==> src/rtl/dmem_pkg.sv <==
// Shared definitions for the data-memory arbiter: FSM encoding, beat count
// and the big-endian byte lane helper.
package dmem_pkg;

    typedef enum logic [2:0] {
        ST_INIT   = 3'd0,
        ST_IDLE   = 3'd1,
        ST_ACCESS = 3'd2,
        ST_LAST   = 3'd3,
        ST_ACK    = 3'd4
    } state_t;

    localparam int DEF_ADDR_W = 8;
    localparam int BEATS      = 4;

    // Lane 0 is the most significant byte, so it lands at the lowest address.
    function automatic logic [7:0] byte_lane(input logic [31:0] word, input logic [1:0] k);
        return word[31 - 8*int'(k) -: 8];
    endfunction

endpackage

==> src/rtl/dmem_arbiter_byte_ram.sv <==
// Single-ported byte-wide storage with a registered read (1-cycle latency).
module byte_ram
    import dmem_pkg::*;
#(
    parameter int ADDR_W = DEF_ADDR_W
) (
    input  logic              clk,
    input  logic              we,
    input  logic [ADDR_W-1:0] addr,
    input  logic [7:0]        wdata,
    output logic [7:0]        rdata
);

    logic [7:0] mem [0:(1<<ADDR_W)-1];

    always_ff @(posedge clk) begin
        if (we) begin
            mem[addr] <= wdata;
        end
        rdata <= mem[addr];
    end

endmodule

==> src/rtl/dmem_arbiter.sv <==
// Round-robin arbiter sharing one byte RAM between two word requesters;
// each word is moved as four big-endian byte beats, after a zero-clear on reset.
module dmem_arbiter
    import dmem_pkg::*;
#(
    parameter int ADDR_W         = DEF_ADDR_W,
    parameter bit CLEAR_ON_RESET = 1'b1
) (
    input  logic        CLK,
    input  logic        Reset,
    input  logic        m0_req,
    input  logic        m0_we,
    input  logic [31:0] m0_addr,
    input  logic [31:0] m0_wdata,
    output logic        m0_ack,
    output logic [31:0] m0_rdata,
    input  logic        m1_req,
    input  logic        m1_we,
    input  logic [31:0] m1_addr,
    input  logic [31:0] m1_wdata,
    output logic        m1_ack,
    output logic [31:0] m1_rdata,
    output logic        busy,
    output logic        init_done
);

    localparam state_t            RESET_STATE = CLEAR_ON_RESET ? ST_INIT : ST_IDLE;
    localparam logic [ADDR_W-1:0] LAST_ADDR   = '1;
    localparam logic [1:0]        LAST_BEAT   = 2'(BEATS - 1);

    state_t            state, next_state;
    logic [ADDR_W-1:0] init_cnt;
    logic [1:0]        beat;
    logic              grant, last_grant;
    logic              lat_we;
    logic [ADDR_W-1:0] lat_addr;
    logic [31:0]       lat_wdata;
    logic [23:0]       asm_q;

    logic              arb_valid, arb_port;
    logic              ram_we;
    logic [ADDR_W-1:0] ram_addr;
    logic [7:0]        ram_wdata, ram_rdata;
    logic              ack0_d, ack1_d, rd_load, busy_d, init_done_d;

    logic unused_addr_bits;
    assign unused_addr_bits = ^{m0_addr[31:ADDR_W], m1_addr[31:ADDR_W]};

    // On a tie the port not granted last wins; otherwise the lone requester.
    assign arb_valid = m0_req | m1_req;
    assign arb_port  = (m0_req && m1_req) ? ~last_grant : m1_req;

    byte_ram #(.ADDR_W(ADDR_W)) u_ram (
        .clk   (CLK),
        .we    (ram_we),
        .addr  (ram_addr),
        .wdata (ram_wdata),
        .rdata (ram_rdata)
    );

    always_ff @(posedge CLK) begin
        if (Reset) begin
            state      <= RESET_STATE;
            init_cnt   <= '0;
            beat       <= '0;
            grant      <= 1'b0;
            last_grant <= 1'b1;
            lat_we     <= 1'b0;
            lat_addr   <= '0;
            lat_wdata  <= '0;
            asm_q      <= '0;
        end else begin
            state    <= next_state;
            init_cnt <= (state == ST_INIT) ? init_cnt + ADDR_W'(1) : '0;
            beat     <= (state == ST_ACCESS) ? beat + 2'd1 : 2'd0;
            if (state == ST_IDLE && arb_valid) begin
                grant      <= arb_port;
                last_grant <= arb_port;
                lat_we     <= arb_port ? m1_we : m0_we;
                lat_addr   <= arb_port ? m1_addr[ADDR_W-1:0] : m0_addr[ADDR_W-1:0];
                lat_wdata  <= arb_port ? m1_wdata : m0_wdata;
            end
            // Read data trails the issuing beat by one cycle.
            if (state == ST_ACCESS && beat != 2'd0) begin
                asm_q <= {asm_q[15:0], ram_rdata};
            end
        end
    end

    always_comb begin
        next_state = state;
        case (state)
            ST_INIT:   if (init_cnt == LAST_ADDR) next_state = ST_IDLE;
            ST_IDLE:   if (arb_valid) next_state = ST_ACCESS;
            ST_ACCESS: if (beat == LAST_BEAT) next_state = lat_we ? ST_ACK : ST_LAST;
            ST_LAST:   next_state = ST_ACK;
            ST_ACK:    next_state = ST_IDLE;
            default:   next_state = ST_IDLE;
        endcase
    end

    always_comb begin
        ram_we      = 1'b0;
        ram_addr    = lat_addr + ADDR_W'(beat);
        ram_wdata   = byte_lane(lat_wdata, beat);
        if (state == ST_INIT) begin
            ram_we    = 1'b1;
            ram_addr  = init_cnt;
            ram_wdata = 8'h00;
        end else if (state == ST_ACCESS) begin
            ram_we    = lat_we;
        end
        ack0_d      = (next_state == ST_ACK) && (state != ST_ACK) && !grant;
        ack1_d      = (next_state == ST_ACK) && (state != ST_ACK) && grant;
        rd_load     = (state == ST_LAST);
        busy_d      = (next_state != ST_IDLE);
        init_done_d = init_done || !CLEAR_ON_RESET ||
                      (state == ST_INIT && next_state == ST_IDLE);
    end

    // Outputs are registered from next-cycle values so they line up with the state.
    always_ff @(posedge CLK) begin
        if (Reset) begin
            m0_ack    <= 1'b0;
            m1_ack    <= 1'b0;
            m0_rdata  <= '0;
            m1_rdata  <= '0;
            busy      <= (RESET_STATE != ST_IDLE);
            init_done <= 1'b0;
        end else begin
            m0_ack    <= ack0_d;
            m1_ack    <= ack1_d;
            busy      <= busy_d;
            init_done <= init_done_d;
            if (rd_load && !grant) m0_rdata <= {asm_q, ram_rdata};
            if (rd_load && grant)  m1_rdata <= {asm_q, ram_rdata};
        end
    end

endmodule

==> config.mk <==
export PLATFORM = asap7
export DESIGN_NAME = dmem_arbiter
export DESIGN_NICKNAME = d
export VERILOG_FILES = /design/src/rtl/dmem_pkg.sv /design/src/rtl/dmem_arbiter_byte_ram.sv /design/src/rtl/dmem_arbiter.sv
export SDC_FILE = /design/constraint.sdc
export NUM_CORES = 2
export LEC_CHECK = 0
export ABC_AREA = 1
export ABC_CLOCK_PERIOD_IN_PS = 740
export BUFFER_PORTS_ARGS = -buffer_cell BUFx2_ASAP7_75t_R
export CAP_MARGIN = 20
export CORE_MARGIN = 1
export CORE_UTILIZATION = 50
export CORNER = TC
export DETAILED_ROUTE_END_ITERATION = 8
export PLACE_DENSITY = 0.73
export RECOVER_POWER = 100
export SLEW_MARGIN = 25
export SYNTH_ARGS = -nofsm -noshare
export SYNTH_HDL_FRONTEND = slang
export SYNTH_SLANG_ARGS = --single-unit
==> constraint.sdc <==
# times in ps, capacitances in fF
create_clock -name CLK -period 740 [get_ports CLK]
set_clock_uncertainty 15 [all_clocks]
set_input_delay 0 -clock CLK [delete_from_list [all_inputs] [get_ports CLK]]
set_output_delay 0 -clock CLK [all_outputs]
set_load 2 [all_outputs]
Yosys cells after proc, flatten, opt, wreduce, memory -nomap -nowiden
Memory sizes are Yosys's and may differ from the RTL's. A register that Yosys moved wholly into a read port is not among the register bits.
Index checks and enable logic that the tools add are counted.

word-level totals
  flip-flop bits (word level) = 148
  RAM bits = 2048
  input port bits = 134
  output and inout port bits = 68
  memories kept = 1

cells by class
  add/subtract/negate cells = 4
  equal/unequal tests = 9
  shift operators = 1
  muxes and demuxes = 15
  bitwise logic cells = 4
  reductions and logical operators = 15

memories
  memory     words  bits a word  rd ports  clocked after Yosys merged registers in  wr ports  RTL line                     RTL
  u_ram.mem  256    8            1         1                                        1         dmem_arbiter_byte_ram.sv:14  logic [7:0] mem [0:(1<<ADDR_W)-1];

operator list
  cell                                                               count
  39-bit by 6-bit variable part select with 8-bit output             1
  32-bit two-way mux                                                 1
  8-bit two-way mux                                                  3
  3-bit two-way mux                                                  4
  3-bit case mux with 4 select lines                                 1
  1-bit logical AND                                                  9
  8-bit by 1-bit adder with 8-bit output, second input constant      1
  8-bit by 2-bit adder with 8-bit output                             1
  8-bit == test, second input constant                               1
  3-bit by 1-bit == test with 1-bit output, second input constant    2
  3-bit by 2-bit == test with 1-bit output, second input constant    2
  1-bit two-way mux                                                  6
  5-bit by 5-bit subtractor with 6-bit output, first input constant  1
  2-bit OR reduction                                                 2
  3-bit == test, second input constant                               1
  3-bit zero test                                                    1
  3-bit by 1-bit != test with 1-bit output, second input constant    1
  3-bit != test, second input constant                               1
  1-bit inverter                                                     3
  2-bit by 1-bit adder with 2-bit output, second input constant      1
  2-bit == test, second input constant                               1
  2-bit nonzero test                                                 1
  1-bit zero test                                                    1
  1-bit logical OR                                                   1
  1-bit bitwise OR                                                   1

Logic depth before layout (Yosys ltp)
  word-level depth = 6
  gate-level depth with buffers = 17
  mapped depth without buffers = 15

Cells and area by module
From an unflattened synthesis, not the netlist that was laid out.

second synthesis, totals
  cell total of the unflattened synthesis = 12337
  area total of the unflattened synthesis = 1624.562 µm²

by module, submodules not included
  module        instances  cells each  area an instance (µm²)  seq. area each (µm²)
  byte_ram      1          11509       1520.257                599.530
  dmem_arbiter  1          828         104.305                 43.157

Worst setup path after synthesis
No wires, ideal clock.

  path kind = register to register
  start = register beat[0]
  end = memory u_ram.mem[0][0]
  data arrival time = 488.7 ps
  required time = 703.7 ps
  path slack = 215.0 ps
  stages on the path, launching flop included = 18
  path buffers = 4
  clock period less this slack = 525.0 ps
  path through = DFFHQNx1 -> BUFx2 -> NOR2x1 -> FAx1 -> INVx1 -> AND3x1 -> NAND2x1 -> NOR2x1 -> XOR2x2 -> OAI21x1 -> INVx1 -> NAND3x1 -> BUFx3 -> NOR2x1 -> BUFx3 -> BUFx2 -> AO21x1 -> OAI21x1

between the ends
  longest elaborated chain between the ends = 3

RTL lines
  element                                                 RTL line                     RTL
  start, declared                                         dmem_arbiter.sv:33           logic [1:0] beat;
  start signal, assigned                                  dmem_arbiter.sv:75           beat <= (state == ST_ACCESS) ? beat + 2'd1 : 2'd0;
  5-bit by 5-bit subtractor with 6-bit output             dmem_pkg.sv:18               return word[31 - 8*int'(k) -: 8];
  39-bit by 6-bit variable part select with 8-bit output  dmem_pkg.sv:18
  8-bit two-way mux                                       dmem_arbiter.sv:106          if (state == ST_INIT) begin
  end, declared                                           dmem_arbiter_byte_ram.sv:14

Several ways; a longest one is shown, not always the timed one.

Worst setup path in the final report
  start = register beat[0]
  end = memory u_ram.mem[8][5]

Same word-level chain as after synthesis.

==> impl_metrics.yaml <==
synthesis:
  synth_commonest_cells: "2605 x AOI21x1, 2204 x DFFHQNx1, 2053 x OAI21x1, 1235 x NAND2x1, 1146 x BUFx2"
  synth-simple-area-share: 0.1078
  synth_compound_area_frac: 0.4497
  yosysSeqAreaShare: 0.3781
  syn-cell-area_sq_mm: 0.001700
  avgSynthCellArea_sq_um: 0.1348
  synth_nets: 12750
  ys_types: 29
  synth_area_leaders: "DFFHQNx1 38%, AOI21x1 18%, OAI21x1 14%"
  synth_adder_area_share: 0.0001201
  yosysWarningCount: 1
  yosys.area.top_type: "DFFHQNx1"
  ys_seq_elements: 2204
  synth_flop_cell: "DFFHQNx1"
  synth_top_area_frac: 0.3781
  synth_comb_area_leader: "compound AO/OA/AOI/OAI gates"
  synthXorXnorAreaFrac: 0.0006605
  async_flop_share: 0
  synth.most_common_cell: "AOI21x1"
  netlist_instances: 12610
timing:
  final.setup.worst_slack_ps: 12.04
  setup_viol: 0
  fin_crit_ps: 728.0
  max_slew_margin: -0.1014
  max_freq_ghz: 1.374
  tightest_slew_ps: 352.4
  rsz0062_at_grt: "no"
  period_share: 0.9837
  fin_setup_tns_ps: 0
  hold_viol: 0
  slew_viol_final: 63
finish:
  area_growth_syn_to_layout_pct: 4.411
  fillers: 15320
  multi_input_area_sq_um: 945.8
  final_area_sq_mm: 0.001775
  nets: 12510
  drive_gt1_frac: 0.1924
  num_antenna_cells: 0
  regArea_sq_um: 642.7
run:
  drv_cap: 0
run_status:
  violations: "slew limit"
  outcome: "complete, but fails checks"
placed_design:
  place.gp.congestion: 0.6200
  dp_hpwl_microns: 25610
  dpl_worst_slack_ps: 61.68
  place_area_sq_mm: 0.001675
  portBuffers: 153
hold_path:
  whs_path_depth: 9
  hp-class: "in2reg"
critical_path:
  cp_data_required_time_ps: 826
  r2r_start: "beat[0]"
  worst-path-max-fanout: 144
  rr_worst_depth: 15
  cp_common_cell: "NOR2x1"
  path_class: "reg2reg"
  slowest_stage: "NAND2x1"
  worstSetupEndpointType: "register"
  crit_path_end: "u_ram.mem[8][5]"
  cp-startpoint: "beat[0]"
  slowest_delay_ps: 110
  cp_top_family: "simple AND/OR/NAND/NOR gates"
  r2r-end: "u_ram.mem[8][5]"
  cp.buffers_inverters: 4
  r2r_setup_slack_ps: 12
  cp-start-kind: "register"
  worstPathCellList: "NOR2x1, FAx1, INVx1, AND3x1, NAND2x1, NOR2x1, XOR2x2, OAI21x1, INVx1, NAND3x1, BUFx3, NOR2x1, BUFx6f, NAND2x1, OAI21x1"
  cp.arrival_ps: 814
  cp.depth: 15
power:
  peakVddDrop_mv: 3.736
  power.density_mw_per_mm2: 4375
  p_leak_nw: 1761
detailed_routing:
  viasPerCell: 9.197
  totalWireLength_microns: 42090
  drtIter0Drc: 2278
  first_pass_iters: 5
  ant_nets: 0
  avgRoutedWirePerCell_microns: 3.211
  vias: 120600
  route.detailed.drc: 0
grt:
  first_global_vias: 107000
  grt_max_degree: 145
  track_usage: 0.1348
  grt-ovfl-total: 0
  grt_pass1_wl_microns: 62730
clocking:
  cts_tree: "done"
  clk_path_buf_depth: 3
  path_clk_slew_ps: 18
  post-cts-setup-buffers: 0
  holdBufCountCts: 419
  cts_inserted_buffers: 116
  clock-root-buffer: "BUFx16f"
  cts.sinks: 2204
  h-tree-depth: 3
  ctsResizeCount: 0
  insertion_delay_ps: 123
floorplanning:
  die_h_microns: 60.31
  dieArea_sq_mm: 0.003637
  ioPinCount: 202
  rows: 215
  start_util: 0.5026
  die_w_microns: 60.31
  coreArea_sq_mm: 0.003382
-- kinds of logic after synthesis --
group	Yosys count
adders and majority gates	1
buffers and inverters	1508
AOI/OAI and AO/OA	6959
xor gates and xnor gates	7
DFF	2204
and+or+nand+nor	1934
-- sequential cells by signal, summed over array words and instances, names as in the netlist --
signal	count
beat	2
m1_ack	1
m0_ack	1
state	3
lat_wdata	32
asm_q	24
u_ram.rdata	8
last_grant	1
grant	1
init_cnt	8
m0_rdata	32
m1_rdata	32
busy	1
u_ram.mem	2048
init_done	1
lat_we	1
lat_addr	8
-- worst min-delay path, cell delays in order --
cell,delay [ps]
BUFx2,14
BUFx2,16
BUFx2,16
AO21x1,17
BUFx2,17
BUFx2,17
BUFx2,17
OA211x2,22
BUFx2,17
-- placed cells by master, fill, tap and decap left out, drive strengths merged, types with 2 or more instances in the layout --
| cell | n |
|---|---|
| OA21 | 1031 |
| BUF | 1140 |
| AO21 | 1123 |
| OAI21 | 2053 |
| OA211 | 131 |
| AOI21 | 2605 |
| AND3 | 12 |
| AOI22 | 16 |
| XOR2 | 5 |
| OR3 | 4 |
| NAND2 | 1275 |
| AND2 | 18 |
| XNOR2 | 2 |
| NOR2 | 491 |
| NAND3 | 131 |
| NOR3 | 2 |
| CKINVDC | 4 |
| INV | 215 |
| DFFHQN | 2204 |
-- worst min-delay path by stage --
stage	startpoint	to
floorplan	Reset	state[0]
global placement	Reset	state[0]
detailed placement	Reset	state[0]
CTS	m1_wdata[15]	lat_wdata[15]
global route	m1_wdata[27]	lat_wdata[27]
finish	m1_wdata[27]	lat_wdata[27]
-- cell type report --
| type | count | area share |
|---|---|---|
| inverters | 188 | 0.004921 |
| flip-flops and latches | 2204 | 0.3621 |
| repair buffers | 959 | 0.05120 |
| clock inverters | 31 | 0.002210 |
| clock buffers | 181 | 0.03599 |
| multi-input cells | 8901 | 0.5329 |
| well taps | 647 | 0.01063 |
-- layer usage --
layer  GRT usage  up-vias  wire (microns)
M1             -    43190               -
M3        0.2837     8003           21400
M5       0.02970       24            1429
M6     0.0001685       20               6
M4       0.02063      869            4339
M7      0.001739        -              58
M2        0.3189    68470           14860
-- stage by stage --
| step | instances | power, mW | hold slack [ps] | util |
|---|---|---|---|---|
| detailed placement | 12460 | 4.611 | 15.82 | 0.4953 |
| global route | 13110 | 7.891 | 16.71 | 0.5247 |
| global placement | 12460 | 4.603 | 15.99 | 0.4946 |
| floorplan | 12610 | 4.475 | -17.68 | - |
| finish | 13110 | 7.764 | 24.99 | 0.5247 |
| CTS | 13090 | 7.749 | 0.03786 | 0.5244 |
-- power by group --
group	internal, mW	switching [mW]
combinational	0.345	0.573
clock	1.94	1.30
sequential	3.58	0.0274
total	5.87	1.90
No activity file was read; power rests on OpenSTA's default activity.
